### src/rtl/div_arbiter.sv
// Round-robin front end that shares one radix-4 SRT divider among NREQ requesters.
// Each transaction: grant, clear the divider, launch it, wait for done, hold the response.
module div_arbiter #(
    parameter int unsigned N    = 32,
    parameter int unsigned NREQ = 4,
    localparam int unsigned IDW = $clog2(NREQ)
) (
    input  logic              clk,
    input  logic              rst,
    input  logic [NREQ-1:0]   reqValid,
    output logic [NREQ-1:0]   reqReady,
    input  logic [NREQ*N-1:0] reqX,
    input  logic [NREQ*N-1:0] reqY,
    input  logic [NREQ-1:0]   reqSigned,
    output logic              divRst,
    output logic              divStart,
    output logic [N-1:0]      divX,
    output logic [N-1:0]      divY,
    output logic              divSigned,
    input  logic [N-1:0]      divQ,
    input  logic [N-1:0]      divR,
    input  logic              divDone,
    input  logic              divDivByZero,
    output logic              respValid,
    input  logic              respReady,
    output logic [IDW-1:0]    respId,
    output logic [N-1:0]      respQ,
    output logic [N-1:0]      respR,
    output logic              respDivByZero,
    output logic              busy
);

    localparam logic [2:0] S_IDLE   = 3'd0;
    localparam logic [2:0] S_CLEAR  = 3'd1;
    localparam logic [2:0] S_LAUNCH = 3'd2;
    localparam logic [2:0] S_WAIT   = 3'd3;
    localparam logic [2:0] S_RESP   = 3'd4;

    logic [2:0]     r_state;
    logic [2:0]     w_next_state;
    logic [IDW-1:0] r_last;
    logic [N-1:0]   r_op_x;
    logic [N-1:0]   r_op_y;
    logic           r_op_signed;
    logic [IDW-1:0] r_op_id;

    logic           w_grant_vld;
    logic [IDW-1:0] w_grant_id;
    logic [IDW-1:0] w_idx;
    logic [N-1:0]   w_x_arr [NREQ];
    logic [N-1:0]   w_y_arr [NREQ];

    for (genvar gi = 0; gi < NREQ; gi++) begin : g_unpack
        assign w_x_arr[gi] = reqX[gi*N +: N];
        assign w_y_arr[gi] = reqY[gi*N +: N];
    end

    // Round-robin search starting one past the last granted requester
    always_comb begin
        w_grant_vld = 1'b0;
        w_grant_id  = '0;
        w_idx       = r_last;
        for (int unsigned k = 1; k <= NREQ; k++) begin
            w_idx = IDW'((32'(r_last) + k) % NREQ);
            if (!w_grant_vld && reqValid[w_idx]) begin
                w_grant_vld = 1'b1;
                w_grant_id  = w_idx;
            end
        end
    end

    // Next state and decoded outputs
    always_comb begin
        w_next_state = r_state;
        reqReady     = '0;
        divRst       = ~rst;
        divStart     = 1'b0;
        divX         = '0;
        divY         = '0;
        divSigned    = 1'b0;
        respValid    = 1'b0;
        busy         = 1'b1;
        case (r_state)
            S_IDLE: begin
                busy = 1'b0;
                if (rst && w_grant_vld) begin
                    reqReady     = NREQ'(1) << w_grant_id;
                    w_next_state = S_CLEAR;
                end
            end
            S_CLEAR: begin
                divRst       = 1'b1;
                divX         = r_op_x;
                divY         = r_op_y;
                divSigned    = r_op_signed;
                w_next_state = S_LAUNCH;
            end
            S_LAUNCH: begin
                divStart     = rst;
                divX         = r_op_x;
                divY         = r_op_y;
                divSigned    = r_op_signed;
                w_next_state = S_WAIT;
            end
            S_WAIT: begin
                divX      = r_op_x;
                divY      = r_op_y;
                divSigned = r_op_signed;
                if (divDone) begin
                    w_next_state = S_RESP;
                end
            end
            S_RESP: begin
                respValid = 1'b1;
                if (respReady) begin
                    w_next_state = S_IDLE;
                end
            end
            default: begin
                w_next_state = S_IDLE;
            end
        endcase
    end

    always_ff @(posedge clk) begin
        if (!rst) begin
            r_state       <= S_IDLE;
            r_last        <= IDW'(NREQ - 1);
            r_op_x        <= '0;
            r_op_y        <= '0;
            r_op_signed   <= 1'b0;
            r_op_id       <= '0;
            respId        <= '0;
            respQ         <= '0;
            respR         <= '0;
            respDivByZero <= 1'b0;
        end else begin
            r_state <= w_next_state;
            if (r_state == S_IDLE && w_grant_vld) begin
                r_last      <= w_grant_id;
                r_op_x      <= w_x_arr[w_grant_id];
                r_op_y      <= w_y_arr[w_grant_id];
                r_op_signed <= reqSigned[w_grant_id];
                r_op_id     <= w_grant_id;
            end
            if (r_state == S_WAIT && divDone) begin
                respQ         <= divQ;
                respR         <= divR;
                respDivByZero <= divDivByZero;
                respId        <= r_op_id;
            end
        end
    end

endmodule

### config.mk
export PLATFORM = ihp-sg13g2
export DESIGN_NAME = div_arbiter
export DESIGN_NICKNAME = d
export VERILOG_FILES = /design/src/rtl/div_arbiter.sv
export SDC_FILE = /design/constraint.sdc
export NUM_CORES = 1
export LEC_CHECK = 0
export ABC_CLOCK_PERIOD_IN_PS = 1500
export BUFFER_PORTS_ARGS = -buffer_cell sg13g2_buf_2
export CAP_MARGIN = 0
export CORE_UTILIZATION = 52
export CTS_BUF_LIST = sg13g2_buf_4 sg13g2_buf_8
export CTS_CLUSTER_DIAMETER = 60
export DETAILED_ROUTE_END_ITERATION = 10
export HOLD_SLACK_MARGIN = 0.12
export PLACE_DENSITY = 0.93
export SLEW_MARGIN = 0
export SYNTH_ARGS = -nofsm -noshare
export SYNTH_HDL_FRONTEND = slang
export SYNTH_SLANG_ARGS = --single-unit
### constraint.sdc
create_clock -name clk -period 1.5 [get_ports clk]
set_input_delay 0.3 -clock clk [delete_from_list [all_inputs] [get_ports clk]]
set_output_delay 0.3 -clock clk [all_outputs]
set_load 0.03 [all_outputs]
### ihp-sg13g2_excerpts/config.mk
# Excerpt of ihp-sg13g2/config.mk
# A value set with ?= is a default, which the design's own settings replace.
export DONT_USE_CELLS += \
sg13g2_lgcp_1 \
sg13g2_sighold \
sg13g2_slgcp_1 \
sg13g2_dfrbp_2
export IO_PLACER_V ?= Metal2
export IO_PLACER_H ?= Metal3
export MIN_ROUTING_LAYER    ?= Metal2
export MAX_ROUTING_LAYER    ?= Metal5
### ihp-sg13g2_excerpts/tech.lef
# Excerpt of ihp-sg13g2/lef/sg13g2_tech.lef
LAYER Metal1
  TYPE ROUTING ;
  DIRECTION HORIZONTAL ;
  PITCH 0.42 ;
  WIDTH 0.16 ;
END Metal1
LAYER Metal2
  TYPE ROUTING ;
  DIRECTION VERTICAL ;
  PITCH 0.48 ;
  WIDTH 0.20 ;
END Metal2
LAYER Metal3
  TYPE ROUTING ;
  DIRECTION HORIZONTAL ;
  PITCH 0.42 ;
  WIDTH 0.20 ;
END Metal3
LAYER Metal4
  TYPE ROUTING ;
  DIRECTION VERTICAL ;
  PITCH 0.48 ;
  WIDTH 0.20 ;
END Metal4
LAYER Metal5
  TYPE ROUTING ;
  DIRECTION HORIZONTAL ;
  PITCH 0.42 ;
  WIDTH 0.20 ;
END Metal5
# Excerpt of ihp-sg13g2/lef/sg13g2_stdcell.lef
SITE CoreSite
  CLASS CORE ;
  SIZE 0.48 BY 3.78 ;
END CoreSite
### ihp-sg13g2_excerpts/setRC.tcl
# Excerpt of ihp-sg13g2/setRC.tcl
# kohm/um and pF/um, for estimates until the routed wires are extracted.
set_layer_rc -layer Metal2 -resistance 2.53519E-03 -capacitance 1.69121E-04
set_layer_rc -layer Metal3 -resistance 1.54329E-03 -capacitance 1.82832E-04
set_layer_rc -layer Metal4 -resistance 6.31424E-04 -capacitance 1.66454E-04
set_layer_rc -layer Metal5 -resistance 6.84051E-04 -capacitance 8.57431E-05
set_wire_rc -signal -resistance 2.07259E-03 -capacitance 1.73072E-04
set_wire_rc -clock -resistance 2.48603E-03 -capacitance 1.44812E-04
### ihp-sg13g2_excerpts/cells.lib
/* Parts of the Liberty data used for synthesis and timing (excerpt, values as in the source).
   Cells: for some kinds of gate, the type with the most total area after synthesis of run 1. It
   also covers part of the worst setup path after synthesis of run 1. Delay tables are given for
   some arcs of that path, cut to the rows and columns near its slews and loads. The other tables
   are samples, cut to their first index points. Other cells, attributes and tables are omitted. */
/* ihp-sg13g2/lib/sg13g2_stdcell_typ_1p20V_25C.lib */
library (sg13g2_stdcell_typ_1p20V_25C) {
  delay_model : table_lookup;
  capacitive_load_unit (1,pf);
  leakage_power_unit : "1pW";
  time_unit : "1ns";
  voltage_unit : "1V";
  nom_temperature : 25;
  nom_voltage : 1.2;
  operating_conditions (sg13g2_stdcell_typ_1p20V_25C) {
    process : 1;
    temperature : 25;
    voltage : 1.2;
  }
  power_lut_template (POWER_7x7ds1) {
    variable_1 : input_transition_time;
    variable_2 : total_output_net_capacitance;
  }
  lu_table_template (TIMING_DELAY_7x7ds1) {
    variable_1 : input_net_transition;
    variable_2 : total_output_net_capacitance;
  }
  power_lut_template (passive_POWER_7x1ds1) {
    variable_1 : input_transition_time;
  }
  cell (sg13g2_a221oi_1) {
    area : 14.5152;
    cell_leakage_power : 157.856;
    pin (Y) {
      direction : "output";
      function : "!((A1*A2)+(B1*B2)+C1)";
      internal_power () {
        related_pin : "C1";
        rise_power (POWER_7x7ds1) {
          index_1 ("0.0186, 0.0966, 0.174");
          index_2 ("0.001, 0.0234");
          values ( \
            "0.00379407, 0.00411218", \
            "0.0036482, 0.00386888", \
            "0.00378523, 0.00387392" \
          );
        }
      }
    }
    pin (A1) {
      direction : "input";
      capacitance : 0.00296655;
    }
    pin (A2) {
      direction : "input";
      capacitance : 0.00300247;
    }
    pin (B1) {
      direction : "input";
      capacitance : 0.00292453;
    }
    pin (B2) {
      direction : "input";
      capacitance : 0.00302059;
    }
    pin (C1) {
      direction : "input";
      capacitance : 0.0028559;
    }
  }
  cell (sg13g2_and2_1) {
    area : 9.072;
    pin (X) {
      direction : "output";
      function : "(A*B)";
      timing () {
        related_pin : "A";
        timing_sense : positive_unate;
        timing_type : combinational;
        cell_fall (TIMING_DELAY_7x7ds1) {
          index_1 ("0.0186, 0.0966, 0.174");
          index_2 ("0.001, 0.0234");
          values ( \
            "0.0563805, 0.112298", \
            "0.0899375, 0.147249", \
            "0.110853, 0.169767" \
          );
        }
      }
    }
    pin (A) {
      direction : "input";
      capacitance : 0.00254256;
    }
    pin (B) {
      direction : "input";
      capacitance : 0.00253612;
    }
  }
  cell (sg13g2_and3_1) {
    area : 12.7008;
    cell_leakage_power : 146.662;
    pin (X) {
      direction : "output";
      function : "(A*B*C)";
    }
    pin (A) {
      direction : "input";
      capacitance : 0.00253572;
    }
    pin (B) {
      direction : "input";
      capacitance : 0.00251441;
    }
    pin (C) {
      direction : "input";
      capacitance : 0.00252248;
    }
  }
  cell (sg13g2_buf_4) {
    area : 14.5152;
    pin (X) {
      direction : "output";
      function : "A";
      timing () {
        related_pin : "A";
        timing_sense : positive_unate;
        timing_type : combinational;
        cell_rise (TIMING_DELAY_7x7ds1) {
          index_1 ("0.0186, 0.0966");
          index_2 ("0.001, 0.0936, 0.156");
          values ( \
            "0.0708627, 0.146472, 0.190494", \
            "0.112562, 0.189354, 0.233147" \
          );
        }
      }
    }
    pin (A) {
      direction : "input";
      capacitance : 0.00370215;
    }
  }
  cell (sg13g2_dfrbpq_1) {
    area : 48.9888;
    cell_leakage_power : 510.516;
    pin (Q) {
      direction : "output";
      function : "IQ";
    }
    pin (CLK) {
      direction : "input";
      capacitance : 0.00276968;
      internal_power () {
        rise_power (passive_POWER_7x1ds1) {
          index_1 ("0.0186, 0.0966, 0.174");
          values ( \
            "0.0110468, 0.0106605, 0.0106869" \
          );
        }
      }
    }
    pin (D) {
      direction : "input";
      capacitance : 0.00141962;
    }
    pin (RESET_B) {
      direction : "input";
      capacitance : 0.00508666;
    }
    ff (IQ,IQN) {
      clear : "RESET_B'";
      clocked_on : "CLK";
      next_state : "D";
    }
  }
  cell (sg13g2_nand2_1) {
    area : 7.2576;
    pin (Y) {
      direction : "output";
      function : "!(A*B)";
      timing () {
        related_pin : "B";
        timing_sense : negative_unate;
        timing_type : combinational;
        cell_fall (TIMING_DELAY_7x7ds1) {
          index_1 ("0.0186, 0.0966");
          index_2 ("0.001, 0.0234");
          values ( \
            "0.0350609, 0.128175", \
            "0.0596944, 0.16506" \
          );
        }
      }
    }
    pin (A) {
      direction : "input";
      capacitance : 0.00288593;
    }
    pin (B) {
      direction : "input";
      capacitance : 0.00297812;
    }
  }
  cell (sg13g2_nor2_1) {
    area : 7.2576;
    pin (Y) {
      direction : "output";
      function : "!(A+B)";
      timing () {
        related_pin : "B";
        timing_sense : negative_unate;
        timing_type : combinational;
        cell_rise (TIMING_DELAY_7x7ds1) {
          index_1 ("0.0186, 0.0966, 0.174");
          index_2 ("0.001, 0.0234");
          values ( \
            "0.0354437, 0.167884", \
            "0.0583183, 0.203188", \
            "0.0706742, 0.236449" \
          );
        }
      }
    }
    pin (A) {
      direction : "input";
      capacitance : 0.00304068;
    }
    pin (B) {
      direction : "input";
      capacitance : 0.00291906;
    }
  }
  cell (sg13g2_nor2_2) {
    area : 10.8864;
    pin (Y) {
      direction : "output";
      function : "!(A+B)";
      timing () {
        related_pin : "A";
        timing_sense : negative_unate;
        timing_type : combinational;
        cell_fall (TIMING_DELAY_7x7ds1) {
          index_1 ("0.0186, 0.0966");
          index_2 ("0.001, 0.0234, 0.039");
          values ( \
            "0.0236448, 0.0508169, 0.0683908", \
            "0.0488899, 0.091966, 0.11369" \
          );
        }
      }
    }
    pin (A) {
      direction : "input";
      capacitance : 0.00580332;
    }
    pin (B) {
      direction : "input";
      capacitance : 0.00560432;
    }
  }
  cell (sg13g2_nor2b_1) {
    area : 9.072;
    cell_leakage_power : 130.258;
    pin (Y) {
      direction : "output";
      function : "!(A+!B_N)";
    }
    pin (A) {
      direction : "input";
      capacitance : 0.00292348;
    }
    pin (B_N) {
      direction : "input";
      capacitance : 0.00226593;
    }
  }
  cell (sg13g2_nor4_1) {
    area : 10.8864;
    pin (Y) {
      direction : "output";
      function : "!(A+B+C+D)";
      timing () {
        related_pin : "D";
        timing_sense : negative_unate;
        timing_type : combinational;
        cell_rise (TIMING_DELAY_7x7ds1) {
          index_1 ("0.0186, 0.0966");
          index_2 ("0.0234, 0.039");
          values ( \
            "0.340684, 0.524092", \
            "0.36616, 0.550425" \
          );
        }
      }
    }
    pin (A) {
      direction : "input";
      capacitance : 0.00298675;
    }
    pin (B) {
      direction : "input";
      capacitance : 0.003003;
    }
    pin (C) {
      direction : "input";
      capacitance : 0.00297233;
    }
    pin (D) {
      direction : "input";
      capacitance : 0.00283259;
    }
  }
  cell (sg13g2_o21ai_1) {
    area : 9.072;
    cell_leakage_power : 126.64;
    pin (Y) {
      direction : "output";
      function : "!((A1+A2)*B1)";
    }
    pin (A1) {
      direction : "input";
      capacitance : 0.00337155;
    }
    pin (A2) {
      direction : "input";
      capacitance : 0.0033406;
    }
    pin (B1) {
      direction : "input";
      capacitance : 0.00320963;
    }
  }
}
# Yosys cells after proc, flatten, opt, wreduce, memory -nomap -nowiden
# Index checks and enable logic that the tools add are counted.
[op_classes]
n_addsub = 4
order_cmp = 6
eq_ne = 7
shifts = 1
muxes = 37
bitwise_logic = 2
n_reduce_logical = 12
[op_table]
columns = ["op", "n"]
rows = [
  ["2-to-1 mux 32 bit", 6],
  ["binary-select mux 32 bit (select 2 bit)", 2],
  ["less-than comparator 2 x 3 -> 1 bit (second input constant)", 5],
  ["case mux 3 bit (5 select lines)", 1],
  ["2-to-1 mux 1 bit", 14],
  ["binary-select mux 1 bit (select 2 bit)", 5],
  ["2-to-1 mux 3 bit", 3],
  ["2-to-1 mux 2 bit", 4],
  ["2-to-1 mux 4 bit", 2],
  ["equality test 3 x 2 -> 1 bit (second input constant)", 2],
  ["logical AND 1 bit", 6],
  ["!= test 2 bit (second input constant)", 3],
  ["adder 2 x 1 -> 2 bit (second input constant)", 2],
  ["adder 2 bit (second input constant)", 2],
  ["left shift 1 x 2 -> 4 bit (first input constant)", 1],
  ["equality test 3 x 1 -> 1 bit (second input constant)", 1],
  ["equality test 3 bit (second input constant)", 1],
  [">= comparator 3 bit (second input constant)", 1],
  ["logical NOT 1 bit", 3],
  ["logical NOT 3 bit", 1],
  ["NOT 2 -> 3 bit", 1],
  ["AND reduction 3 bit", 1],
  ["OR reduction 3 bit", 1],
  ["NOT 1 bit", 1],
]
[totals]
reg_bits = 139
inputBits = 333
output_inout_bits = 140
elab_cells = 79

# Logic depth before layout (Yosys ltp)
# Gate-level depths: netlist of run 1.
[logic_depth]
word_depth = 17
mapped_depth = 10
depth_no_buf = 5

# Worst setup path after synthesis of run 1
# Ideal clock, no wire load.
[synth_path]
kind = "input port to output port"
start = "input port reqValid[0]"
end = "output port reqReady[2]"
t_arrival_ps = 1298
required_ps = 1200
slack_ps = -98
path_stages = 8
n_path_buf = 3
cell_sequence = "buf_4 nor2_2 and2_1 nor2_1 buf_4 buf_4 nand2_1 nor4_1"
[synth_between]
elab_chain_len = 15
elab_cells_between_ends = 26
classes_between = "shift (1); mux (18); reduce/logical (7)"
[synth_rtl]
columns = ["element", "line", "rtl"]
rows = [
  ["from (decl)", "10", "input logic [NREQ-1:0] reqValid,"],
  ["binary-select mux 1 bit (select 2 bit)", "65", "if (!w_grant_vld && reqValid[w_idx]) begin"],
  ["2-to-1 mux 1 bit (not written as such)", "65", ""],
  ["2-to-1 mux 1 bit", "65", ""],
  ["logical NOT 1 bit", "65", ""],
  ["logical AND 1 bit", "65", ""],
  ["2-to-1 mux 1 bit", "65", ""],
  ["logical NOT 1 bit", "65", ""],
  ["logical AND 1 bit", "65", ""],
  ["2-to-1 mux 1 bit", "65", ""],
  ["logical NOT 1 bit", "65", ""],
  ["logical AND 1 bit", "65", ""],
  ["2-to-1 mux 2 bit / 2-to-1 mux 1 bit (equally long branches)", "65", ""],
  ["left shift 1 x 2 -> 4 bit / logical AND 1 bit (equally long branches)", "87, 86", ""],
  ["2-to-1 mux 4 bit (*)", "86", "if (rst && w_grant_vld) begin"],
  ["2-to-1 mux 4 bit (*)", "83", "case (r_state)"],
  ["to (decl)", "11", "output logic [NREQ-1:0] reqReady,"],
]
# Mark *: on every way between the ends. The rest lies on a longest branch, timed or not. The select of a mux whose other input is x is not followed.

# Worst setup path in the final report of run 1
[layout_path]
start = "register r_state[0]"
end = "output port reqReady[0]"
[layout_between]
elab_chain_len = 2
[layout_rtl]
columns = ["element", "line", "rtl"]
rows = [
  ["from (decl)", "39", "logic [2:0] r_state;"],
  ["from (signal assigned)", "138", "r_state <= w_next_state;"],
  ["logical NOT 3 bit", "83", ""],
  ["2-to-1 mux 4 bit", "83", ""],
]
# Every way passes these cells.

# Use of the excerpt's cells after synthesis of run 1
[synth_cell_usage]
columns = ["lib_cell", "n", "area_um2"]
rows = [
  ["dfrbpq_1", 139, 6809.4],
  ["a221oi_1", 195, 2830.5],
  ["o21ai_1", 141, 1279.2],
  ["and3_1", 66, 838.3],
  ["nor2b_1", 71, 644.1],
  ["and2_1", 69, 626.0],
  ["nand2_1", 76, 551.6],
  ["buf_4", 25, 362.9],
  ["nor2_1", 11, 79.8],
  ["nor2_2", 2, 21.8],
  ["nor4_1", 2, 21.8],
  ["types not in the excerpt (18)", 502, 5053.0],
  ["total", 1299, 19118.3],
]

# Slew, load and delay along the worst setup path after synthesis of run 1
# Ideal clock, no wire load.
[synth_launch]
kind = "input port to output port"
input_arrival_ns = 0.3000
[synth_path_arcs]
columns = ["lib_cell", "pins", "edge_in_out", "input_transition_ns", "output_load_pF", "cell_delay_ns"]
rows = [
  ["buf_4", "A->X", "rise->rise", 0.0000, 0.0340, 0.0878],
  ["nor2_2", "A->Y", "rise->fall", 0.0499, 0.0087, 0.0452],
  ["and2_1", "A->X", "fall->fall", 0.0305, 0.0081, 0.0793],
  ["nor2_1", "B->Y", "fall->rise", 0.0365, 0.0039, 0.0580],
  ["buf_4", "A->X", "rise->rise", 0.0625, 0.0157, 0.1064],
  ["buf_4", "A->X", "rise->rise", 0.0348, 0.0346, 0.1070],
  ["nand2_1", "B->Y", "rise->fall", 0.0515, 0.0084, 0.0781],
  ["nor4_1", "D->Y", "fall->rise", 0.0717, 0.0300, 0.4359],
]
[synth_capture]
t_arrival_ns = 1.2976
required_ns = 1.2000
slack_ns = -0.0976

==> results of run 1 <==
cell families after synthesis:
kind of cell	synth area share
buffers and inverters	0.1196
AND/OR/NAND/NOR	0.1830
AO/OA/AOI/OAI	0.3399
multiplexers	0.0009490
flip-flops	0.3562
other	0.0003796
synthesized netlist by cell type (32+ instances only):
cell type,count,area share
sg13g2_a21oi_1,100,0.047
sg13g2_inv_1,74,0.021
sg13g2_a21oi_2,42,0.032
sg13g2_buf_1,81,0.031
sg13g2_nor2b_1,71,0.034
sg13g2_dfrbpq_1,139,0.36
sg13g2_a21o_1,67,0.045
sg13g2_a221oi_1,195,0.15
sg13g2_nand2b_1,70,0.033
sg13g2_buf_2,32,0.015
sg13g2_and3_1,66,0.044
sg13g2_nand2_1,76,0.029
sg13g2_o21ai_1,141,0.067
sg13g2_and2_1,69,0.033
worst paths after layout:
check                          startpoint                      end  slack, ps
setup / recovery  r_state[0]$_SDFFE_PN0P_              reqReady[0]         20
hold / removal                   divQ[16]   respQ[16]$_SDFFE_PN0P_        170
setup reg to reg   r_last[1]$_SDFFE_PN1P_  r_op_x[10]$_SDFFE_PN0P_         90
hold reg to reg    respQ[16]$_SDFFE_PN0P_   respQ[16]$_SDFFE_PN0P_        310
placed cells by master (no fill, tap or decap), drive strengths merged, types with 2 or more instances in the layout:
master,count
buf,817
tiehi,139
and3,66
dfrbpq,139
nor3,4
a21oi,142
nand2,76
nor4,2
a22oi,2
nor2b,72
nor2,13
a21o,67
and2,69
a221oi,195
o21ai,141
nand2b,71
inv,86
state kept, by name, indices dropped and copies added (netlist names):
signal,cells
r_last,2
r_op_id,2
r_op_signed,1
r_op_x,32
r_op_y,32
r_state,3
respDivByZero,1
respId,2
respQ,32
respR,32
final cells by class:
type	instances	area, sq um
tie	139	1009
timing repair buffer	768	7630
clock buffer	49	1156
fill	1457	8952
clock inverter	11	59.88
sequential	139	6817
inverter	75	413.7
multi-input combinational	922	10070
critical path: stages, from the launching register on:
cell and delay, ps:
sg13g2_dfrbpq_2 190, sg13g2_nor2_2 110, sg13g2_nand2b_2 110, sg13g2_nor2_2 110, sg13g2_nand2_2 80, sg13g2_buf_1 90, sg13g2_nor2b_2 80, sg13g2_buf_8 100
routing by layer:
metal | wire (um) | GRT usage | up-vias
Metal1 | - | - | 6316
Metal2 | 32620 | 0.4281 | 6667
Metal3 | 28870 | 0.2442 | 1132
Metal4 | 8812 | 0.03270 | 24
Metal5 | 115 | 0 | -
power breakdown:
part / internal (mW) / switching, mW
registers: 5.45 / 0.144
clock network: 2.41 / 1.37
logic: 1.51 / 1.92
total: 9.37 / 3.43
repair_timing:
item,4_1_cts,5_1_grt
setup buffers,9,13
setup endpoints to repair,67,95
resized for setup,34,89
pin swaps,2,16
metrics by stage:
| stage | util | worst slack (ps) |
|---|---|---|
| 2_1_floorplan | - | 67.41 |
| 3_3_place_gp | 0.6926 | 13.82 |
| 3_5_place_dp | 0.6928 | -106.6 |
| 4_1_cts | 0.7328 | 2.694 |
| 5_1_grt | 0.7521 | -72.85 |
| 6_report | 0.7521 | 22.47 |
==> results, run 1 <==
- The flow ran to the end, but the final reports show violations.
- The checks that failed: max-fanout violations.
- The summed negative setup slack over all endpoints is 0 ps.
- The number of cells on the worst reg-to-reg path is 9.
- The floorplan step set the die height to 226.7 um.
- The tool flagged a number of max-cap violations equal to 0.
- The total power divided by cell area is between 400 and 500 mW/mm^2.
- The maximum operating frequency is between 600 and 700 MHz.
- The relative slew slack is 0.8960.
- Counting every instance in the synthesized netlist gives about 1300.
- In this run, placement finished with an instance count of 2021.
- STA classifies the critical path startpoint as a flip-flop.
- After routing the design area is approximately 0.027 sq mm.
- The repair_antennas step left the layout with diodes totalling 0.
- In the finished design, the share of the clock period the worst path needs comes to 0.9850.
- The half-perimeter wire length after detailed placement is between 50 and 60 mm.
- The final wirelength is approximately 70 mm.
- The die covers between 0.05 and 0.06 sq mm.
- The H-tree generated during clock tree synthesis spans 5 levels.
- The endpoint kind of the worst setup timing path is an output port.
- The area of the mapped netlist is between 0.015 and 0.02 sq mm.
- The I/O pin count is 473.
- The number of buffers added by the clock tree synthesis step is 49.
- The leading register cell type out of synthesis is sg13g2_dfrbpq_1.
- The tap cell instance count is 0.
- The max-slew violation count is 0.
- The analysis attributes to cell leakage a power of slightly above 800 nW.
- The first global-routing pass estimated 99.24 mm of wire.
- At the end of routability-driven placement, the weighted congestion stood at just over 0.6.
- The aggregate global routing overflow is 0.
- For this run, the number of Yosys warnings is 1.
- The tightest hold path in the finished design has a slack of between 150 and 200 ps.
- In the final layout, the share of cells above drive strength 1 is 0.3276.
- The net total in the final layout is around 2400.
- The largest net degree at the start of global routing is 17.
- After floorplanning, the core was divided into 50 placement rows.
- The type of the tightest min-delay check is primary input to flip-flop.
- The initial core utilization is 0.5295.
- For this block, the via count after detailed routing is 14140.
- The total track usage is 0.1705.
- The routed length per instance is approximately 33 um.
- The worst setup path category is flip-flop to output port.
- The final-report hold violation count came to 0.
- The worst hold path passes through 3 cells.
- The finished layout holds 2103 standard cells, fillers aside.
- At the worst endpoint, the required time is 1200 ps.
- The area growth from synthesis to layout is 42.03%.
- Summing all placed instances gives a cell area of ~0.025 sq mm.
- After clock tree synthesis, the flow added hold-fix buffers numbering 0.
- The count of buffers added on input and output ports is approximately 470.
- Using the TritonRoute via totals, the vias-per-cell ratio works out to between 6 and 7.
- The data arrival at the endpoint of the critical path is between 1000 and 1500 ps.
- Clock tree synthesis selected as its root buffer the cell sg13g2_buf_8.
- The die outline width is 226.7 um.
- The count of unresolved DRC violations after routing is 0.
- Total power for the finished layout comes to between 10 and 15 mW.
- The clock latency at the later pin of the worst-skew pair is approximately 310 ps.
- CTS saw 139 sinks.
- The max-fanout violation count was 1.
- The number of buffers between clock root and the deepest sink is 3.
- The number of antenna violations at the first check in global routing is 0.
- The number of nets still failing antenna checks after routing is 0.
- Counting flops and latches in the post-synthesis netlist gives between 100 and 150.
- Across the VDD grid, the largest voltage drop is between 9 and 10 mV.
- The part of the Yosys area used for sequential elements is 0.3562.
- The per-instance average area after synthesis is about 15 sq um.
- For the final database, setup skew stands at roughly 17 ps.
- The first detailed-routing pass took 5 iterations.
- For the pin with the worst max-slew slack, the measured transition is between 200 and 300 ps.
- Of all nets on the critical path, the largest fanout is 4.
- Setup repair after global routing could not meet its margin everywhere.
- The core footprint is around 0.036 sq mm.
- The CTS tree is done.
- The number of global-route vias before repair is around 13000.
- The worst path needs approximately 1500 ps of the cycle, external delays included.
- The count of distinct cell types in the synthesized netlist is 29.
- The number of DRC markers after the initial detailed-route iteration is around 1600.
- The clock edge transition at the registers on the reported setup and hold paths is around 30 ps.
- The total of endpoints with negative setup slack in the final report is 0.
No activity file was read; power rests on OpenSTA's default activity.
==> inputs of run 2 (changes only) <==
--- a/config.mk
+++ b/config.mk
@@ -8,6 +8,7 @@
 export ABC_CLOCK_PERIOD_IN_PS = 1500
 export BUFFER_PORTS_ARGS = -buffer_cell sg13g2_buf_2
 export CAP_MARGIN = 0
+export CORE_MARGIN = 24
 export CORE_UTILIZATION = 52
 export CTS_BUF_LIST = sg13g2_buf_4 sg13g2_buf_8
 export CTS_CLUSTER_DIAMETER = 60
@@ -18,3 +19,4 @@
 export SYNTH_ARGS = -nofsm -noshare
 export SYNTH_HDL_FRONTEND = slang
 export SYNTH_SLANG_ARGS = --single-unit
+export TNS_END_PERCENT = 30
==> run 2 against run 1 <==
The run ends with max-fanout violations, negative setup slack unresolved. Clock power about the same. Clock-buffer cell count stayed put. Final cell count grew 1.8%. Total power up 1.5%. First-iteration DRC count is 7.2% higher.
==> results, run 2 (synthesized netlist as in run 1, its figures left out) <==
- The relative slew slack came to 0.8803 (-0.01568).
- The number of levels the H-tree was split into is 5 (unchanged).
- The core footprint is 0.03620 sq mm (+0.25%).
- The most frequent standard cell in the layout excluding fill and tap cells is sg13g2_buf_2.
- The summed area of non-filler cells in the final layout is 0.02772 sq mm (+2.1%).
- The I/O pin count is 473 (unchanged).
- The cell sitting at the root of the clock tree is a sg13g2_buf_8.
- The shortest period the worst path allows came to 1518 ps (+40.42 ps).
- The number of nets still failing antenna checks after routing is 0 (unchanged).
- The number of DRC markers after the initial detailed-route iteration came to 1687 (+7.2%).
- The total number of vias is 14670 (+3.8%).
- Traced cell by cell, the critical path runs through nor2_2, buf_1, nor2_2, buf_8, buf_16, buf_2, and2_1, buf_8.
- The fraction of layout instances using a drive strength above 1 is 0.3302 (+0.002592).
- The kind of cell with the highest combined delay along the critical path is buffers and inverters.
- The via density per instance came to 6.853 (+1.9%).
- The clock sink total is 139 (unchanged).
- The checks that failed: max-fanout violations, negative setup slack.
- The sequential share of power is 0.429 (-0.007).
- The routed length per instance was 35.50 um (+6.0%).
- The fraction of power spent switching nets is 0.2700 (+0.001866).
- The summed negative setup slack over all endpoints came to -63.39 ps (-63.39 ps).
- The area of the die is 0.05748 sq mm (+12%).
- The placer's final routability congestion estimate came to 0.6311 (+1.2%).
- The critical path startpoint is r_state[0]$_SDFFE_PN0P_.
- The post-place instance area was 0.02528 sq mm (+1.1%).
- The iteration count of the initial detailed-routing pass is 5 (unchanged).
- The total track usage was 0.1598 (-0.01065).
- The fraction of power consumed by combinational cells is 0.279 (+0.011).
- The half-perimeter wire length after detailed placement is 56.42 mm (+4.7%).
- The number of antenna violations at the first check in global routing is 0 (unchanged).
- The count of unresolved DRC violations after routing was 0 (unchanged).
- The die outline width is 239.7 um (+5.7%).
- The final wirelength is 76.00 mm (+7.9%).
- The clock edge transition at the registers on the reported setup and hold paths is 30 ps (about the same).
- The flow ran to the end, but the final reports show violations.
- TritonCTS built the clock tree.
- Leaving out fill and tap cells, the most frequent cells in the layout are sg13g2_buf_2, sg13g2_buf_1, sg13g2_a221oi_1.
- The initial core utilization is 0.5282 (-0.001327).
- The total of endpoints with negative setup slack in the final report was 6 (+6).
- The slew at the pin closest to its max-slew limit was 300.1 ps (+39.32 ps).
- The clock latency at the later pin of the worst-skew pair is 310 ps (about the same).
- The critical path is of the flip-flop to output port type.
- The final critical-path share of the clock period came to 1.012 (+0.02694).
- The worst setup path is captured at an output port.
- The final setup slack of the worst path was -17.95 ps (-40.42 ps).
- The part of the power in the clock network is 0.292 (-0.004).
- Setup repair after global routing could not meet its margin everywhere.
- The number of buffers added by the clock tree synthesis step was 49 (unchanged).
- The clock skew was 11.44 ps (-5.231 ps).
- The number of rows created at floorplan was 50 (unchanged).
- The data arrival at the endpoint of the critical path is 1220 ps (+40 ps).
- The hold buffer count at CTS is 0 (unchanged).
- The worst hold path startpoint is divQ[29].
- The aggregate global routing overflow is 0 (unchanged).
- The max-fanout violation count is 1 (unchanged).
- The maximum fanout along the worst path is 8 (+4).
- The number of buffers inserted by port buffering is 472 (unchanged).
- The die boundary height is 239.7 um (+5.7%).
- The source of the worst register-to-register timing path is r_last[1]$_SDFFE_PN1P_.
- The worst path required time is 1200 ps (about the same).
- The tap cell instance count is 0 (unchanged).
- The total power divided by cell area is 469.2 mW/mm^2 (-0.53%).
- The maximum VDD drop is 11.79 mV (+19%).
- The wire length of the first global-routing pass is 104.1 mm (+4.9%).
- The area added between synthesis and finish is 44.99%.
- The internal cell power is 9.494 mW (+1.3%).
- On the critical path, the stage with the largest delay is an instance of sg13g2_dfrbpq_2.
- The number of buffers between clock root and the deepest sink is 3 (unchanged).
- The number of global-route vias before repair was 13400 (+2.2%).
- The net total in the final layout is 2465 (+1.6%).
- The net switching power figure is 3.512 mW (+2.2%).
- The type of element launching the critical path is a flip-flop.
- The final-report hold violation count is 0 (unchanged).
- The largest net degree at the start of global routing came to 17 (unchanged).
- The antenna diode count was 0 (unchanged).
- The maximum operating frequency came to 658.8 MHz (-2.7%).
- The delay of the slowest cell on the worst path is 200 ps (about the same).
- The type of the tightest min-delay check is primary input to flip-flop.
- The leakage power figure came to 798.1 nW (-1.9%).
- The number of buffer and inverter instances along the worst setup path is 5 (+3).
- The number of max-cap violations is 0 (unchanged).
- The max-slew violation count came to 0 (unchanged).
run 2: cell count changes in the layout (fill, tap and decap cells not counted), sizes merged:
cell / delta
buf: +38
run 2: final timing paths:
check	end	slack, ps	cells past startpoint
max	divX[5]	-20	8
min	respQ[29]$_SDFFE_PN0P_	170	3
max reg2reg	r_op_y[7]$_SDFFE_PN0P_	30	8
min reg2reg	respQ[10]$_SDFFE_PN0P_	310	2
run 2: layout make-up:
class                   instances  area (sq um)
tie cells                     139          1009
flip-flops and latches        139          6819
clock inverters                11         59.88
inverters                      75         413.7
multi-input cells             922         10080
clock buffers                  49          1156
repair buffers                806          8187
fillers                      1417          8477
run 2: stage by stage:
stage / hold WS [ps] / instances / util / worst slack [ps] / total power [mW]
final: 172.8 / 2141 / 0.7658 / -17.95 / 13.01
after global routing: 139.0 / 2141 / 0.7658 / -122.8 / 13.39
after CTS: 142.4 / 2136 / 0.7408 / -28.61 / 12.52
after detailed placement: 296.0 / 2047 / 0.6984 / -226.7 / 8.691
after global placement: 288.4 / 2043 / 0.6976 / -38.51 / 8.574
after floorplan: 273.3 / 1437 / - / 67.41 / 7.477
run 2: metal layers:
layer / vias to the layer above / wire (um) / track usage
Metal1: 6401 / - / -
Metal2: 6969 / 35790 / 0.4036
Metal3: 1271 / 30820 / 0.2319
Metal4: 31 / 9153 / 0.02480
Metal5: - / 240 / 0
run 2: power by group through the flow:
stage,logic [mW],clock network [mW],registers [mW]
floorplan,1.88,0,5.59
global placement,2.98,0,5.60
detailed placement,3.08,0,5.61
CTS,3.19,3.76,5.57
global route,3.84,3.95,5.60
finish,3.63,3.80,5.58
run 2: worst min-delay path, stage by stage:
cell	delay, ps
sg13g2_buf_2	60
sg13g2_nand2_1	30
sg13g2_a21oi_1	50
run 2: timing repair:
item	in CTS	in global routing
endpoints found under the setup margin	69	80
gates resized for setup	25	141
pin swaps	4	13
setup buffers	29	10
==> inputs of run 3 (changes only) <==
--- a/config.mk
+++ b/config.mk
@@ -8,13 +8,14 @@
 export ABC_CLOCK_PERIOD_IN_PS = 1500
 export BUFFER_PORTS_ARGS = -buffer_cell sg13g2_buf_2
 export CAP_MARGIN = 0
+export CORE_ASPECT_RATIO = 2
 export CORE_MARGIN = 24
 export CORE_UTILIZATION = 52
 export CTS_BUF_LIST = sg13g2_buf_4 sg13g2_buf_8
 export CTS_CLUSTER_DIAMETER = 60
 export DETAILED_ROUTE_END_ITERATION = 10
 export HOLD_SLACK_MARGIN = 0.12
-export PLACE_DENSITY = 0.93
+export PLACE_DENSITY = 0.88
 export SLEW_MARGIN = 0
 export SYNTH_ARGS = -nofsm -noshare
 export SYNTH_HDL_FRONTEND = slang
==> run 3 against run 2 <==
Non-clock buffer count shrank 52. Register-to-register slack improved by 70 ps. Largest cell class unchanged. Fmax grew 3.7%. Clock skew is 3.7 ps lower. The run ends with max-fanout violations unresolved. Clock power shrank 2%. Critical path depth shrank 2. Critical endpoint is now reqReady[2].
==> results, run 3 (synthesized netlist as in run 1, its figures left out) <==
- The flow ran to the end, but the final reports show violations.
- The final reports fail on max-fanout violations.
- The fraction of layout instances using a drive strength above 1 is 0.3298 (-0.0003966).
- The number of buffers between clock root and the deepest sink is 3 (unchanged).
- The via density per instance is 6.444 (-6.0%).
- The sequential share of power came to 0.445 (+0.016).
- The net total in the final layout is 2413 (-2.1%).
- The number of nets still failing antenna checks after routing was 0 (unchanged).
- The count of unresolved DRC violations after routing is 0 (unchanged).
- The final-report hold violation count was 0 (unchanged).
- The hold path depth is 3 (unchanged).
- The total power divided by cell area is 467.6 mW/mm^2 (-0.35%).
- The core footprint is 0.03633 sq mm (+0.36%).
- The half-perimeter wire length after detailed placement is 54.18 mm (-4.0%).
- The clock latency at the later pin of the worst-skew pair was 310 ps (about the same).
- The fraction of power spent switching nets was 0.2605 (-0.009457).
- The routed length per instance is 32.22 um (-9.2%).
- The maximum operating frequency was 683.4 MHz (+3.7%).
- The area added between synthesis and finish is 40.22%.
- The iteration count of the initial detailed-routing pass is 5 (unchanged).
- The number of max-cap violations is 0 (unchanged).
- The combined area of the multi-input logic cells is 0.01006 sq mm (-0.18%).
- The initial core utilization is 0.5263 (-0.001899).
- The summed negative setup slack over all endpoints is 0 ps (+63.39 ps).
- The core occupancy in the finished layout was 0.7379 (-0.02788).
- The setup path with the least slack is of type flip-flop to output port.
- The largest net degree at the start of global routing is 17 (unchanged).
- Traced cell by cell, the critical path runs through buf_2, nand2_1, a21oi_1, buf_1, nor4_2, buf_4.
- The internal cell power was 9.268 mW (-2.4%).
- The number of fill cells is 1595 (+13%).
- The worst path required time is 1200 ps (about the same).
- The maximum VDD drop was 8.317 mV (-29%).
- The wire length the detailed router placed on Metal2 is 33.36 mm (-6.8%).
- The number of DRC markers after the initial detailed-route iteration is 1143 (-32%).
- The slowest stage cell on the critical path is sg13g2_dfrbpq_2.
- The hold buffer count at CTS is 0 (unchanged).
- The length of routed Metal3 wiring is 28.55 mm (-7.4%).
- The source of the worst register-to-register timing path is r_last[1]$_SDFFE_PN1P_.
- STA classifies the critical path startpoint as a flip-flop.
- The number of rows created at floorplan is 71 (+42%).
- The Metal4 layer wire length in the routed design came to 5.347 mm (-42%).
- Clock tree synthesis selected as its root buffer the cell sg13g2_buf_8.
- The net switching power figure is 3.266 mW (-7.0%).
- The relative slew slack is 0.9043 (+0.02402).
- The final critical-path share of the clock period was 0.9756 (-0.03640).
- The aggregate global routing overflow was 0 (unchanged).
- The wire length of the first global-routing pass is 96.96 mm (-6.9%).
- The delay of the slowest cell on the worst path is 200 ps (about the same).
- The total track usage came to 0.1483 (-0.01153).
- The die outline width is 183.6 um (-23%).
- The I/O pin count is 473 (unchanged).
- The slew at the pin closest to its max-slew limit is 239.9 ps (-60.22 ps).
- TritonCTS built the clock tree.
- The post-route worst hold slack is 161.5 ps (-11.38 ps).
- The path with the worst hold slack has its endpoint at respQ[17]$_SDFFE_PN0P_.
- The minimum setup slack among reg-to-reg paths was 100 ps (+70 ps).
- The tap cell instance count is 0 (unchanged).
- The total of endpoints with negative setup slack in the final report is 0 (-6).
- The number of levels the H-tree was split into was 5 (unchanged).
- The cell total after placement is 2018 (-1.4%).
- Leaving out fill and tap cells, the most frequent cells in the layout are sg13g2_buf_2, sg13g2_a221oi_1, sg13g2_buf_1.
- The placer's final routability congestion estimate is 0.6588 (+4.4%).
- The worst hold path belongs to the class primary input to flip-flop.
- The max-slew violation count is 0 (unchanged).
- The reg-to-reg endpoint is r_op_x[23]$_SDFFE_PN0P_.
- The final wirelength was 67.30 mm (-11%).
- The die boundary height is 319.2 um (+33%).
- The max-fanout violation count is 1 (unchanged).
- The number of antenna violations at the first check in global routing is 0 (unchanged).
- Setup repair after global routing could not meet its margin everywhere.
- The part of the power in the clock network is 0.297 (+0.005).
- The fraction of power consumed by combinational cells was 0.258 (-0.021).
- The number of buffers inserted by port buffering is 472 (unchanged).
- The clock skew is 7.772 ps (-3.669 ps).
- The maximum fanout along the worst path is 4 (-4).
- In this run the most critical hold path is launched from divQ[17].
- The cell count of the worst reg-to-reg path was 9 (+1).
- The leakage power figure came to 816.0 nW (+2.2%).
- The number of global-route vias before repair is 12560 (-6.3%).
- After detailed routing, no signal wire sits above Metal5.
- The number of standard cells in the layout, taps in and fillers out is 2089 (-2.4%).
- The endpoint kind of the worst setup timing path is an output port.
- The clock sink total is 139 (unchanged).
- The data arrival at the endpoint of the critical path came to 1160 ps (-60 ps).
- The shortest period the worst path allows is 1463 ps (-54.60 ps).
- The area of the die was 0.05859 sq mm (+1.9%).
- The antenna diode count is 0 (unchanged).
- The total number of vias came to 13460 (-8.2%).
- The number of buffers added by the clock tree synthesis step is 49 (unchanged).
- The library cell used most frequently in the layout, excluding fill and tap cells, is sg13g2_buf_2.
- The footprint of the flip-flops and latches is 0.006817 sq mm (about the same).
- The clock edge transition at the registers on the reported setup and hold paths was 30 ps (about the same).
[run 3: cell count changes in the layout (fill, tap and decap cells not counted), sizes merged]
cell / change
buf: -52
[run 3: worst max-delay path by stage]
stage / start / slack (ps) / endpoint / cells past startpoint
detailed placement: reqValid[1] / -40 / r_op_y[26]$_SDFFE_PN0P_ / 8
finish: r_last[1]$_SDFFE_PN1P_ / 40 / reqReady[2] / 6
floorplan: reqValid[0] / 70 / reqReady[2] / 8
global placement: reqValid[1] / -10 / r_op_y[27]$_SDFFE_PN0P_ / 8
global route: r_last[0]$_SDFFE_PN1P_ / -40 / reqReady[0] / 5
CTS: r_state[1]$_SDFFE_PN0P_ / 5 / divY[20] / 6
[run 3: layout make-up]
type / count / share of cell area
clock inverter: 11 / 0.002233
sequential: 139 / 0.2543
multi-input combinational: 922 / 0.3752
tie: 139 / 0.03763
clock buffer: 49 / 0.04311
inverter: 75 / 0.01543
timing repair buffer: 754 / 0.2721
[run 3: what timing repair did]
action / in CTS / in global routing
endpoints found under the setup margin: 63 / 64
pin swaps: 3 / 4
gates resized for setup: 23 / 38
setup buffers: 8 / 4
[run 3: worst max-delay path, delay by kind of cell (launching register included)]
kind                   cells  cell delay, ps
flip-flops                 1             200
buffers and inverters      3             350
AO/OA/AOI/OAI              1             110
AND/OR/NAND/NOR            2             190
[run 3: stage by stage]
stage                     total power, mW  setup slack [ps]  area (sq um)
after floorplan                     7.477             67.41         20130
after global placement              8.544            -14.01         25180
after detailed placement            8.627            -42.47         25190
after CTS                           12.39             5.336         26560
after global routing                12.99            -44.03         26810
final                               12.53             36.65         26810
[run 3: power groups by stage]
stage / clock [mW] / combinational [mW] / sequential, mW
3_3_place_gp: 0 / 2.95 / 5.60
6_report: 3.72 / 3.24 / 5.57
2_1_floorplan: 0 / 1.88 / 5.59
3_5_place_dp: 0 / 3.02 / 5.60
4_1_cts: 3.72 / 3.10 / 5.57
5_1_grt: 3.91 / 3.49 / 5.59
[run 3: routing by layer]
| metal | track usage | vias up |
|---|---|---|
| Metal5 | 0 | - |
| Metal2 | 0.3841 | 6337 |
| Metal3 | 0.2177 | 829 |
| Metal4 | 0.009682 | 7 |
| Metal1 | - | 6289 |
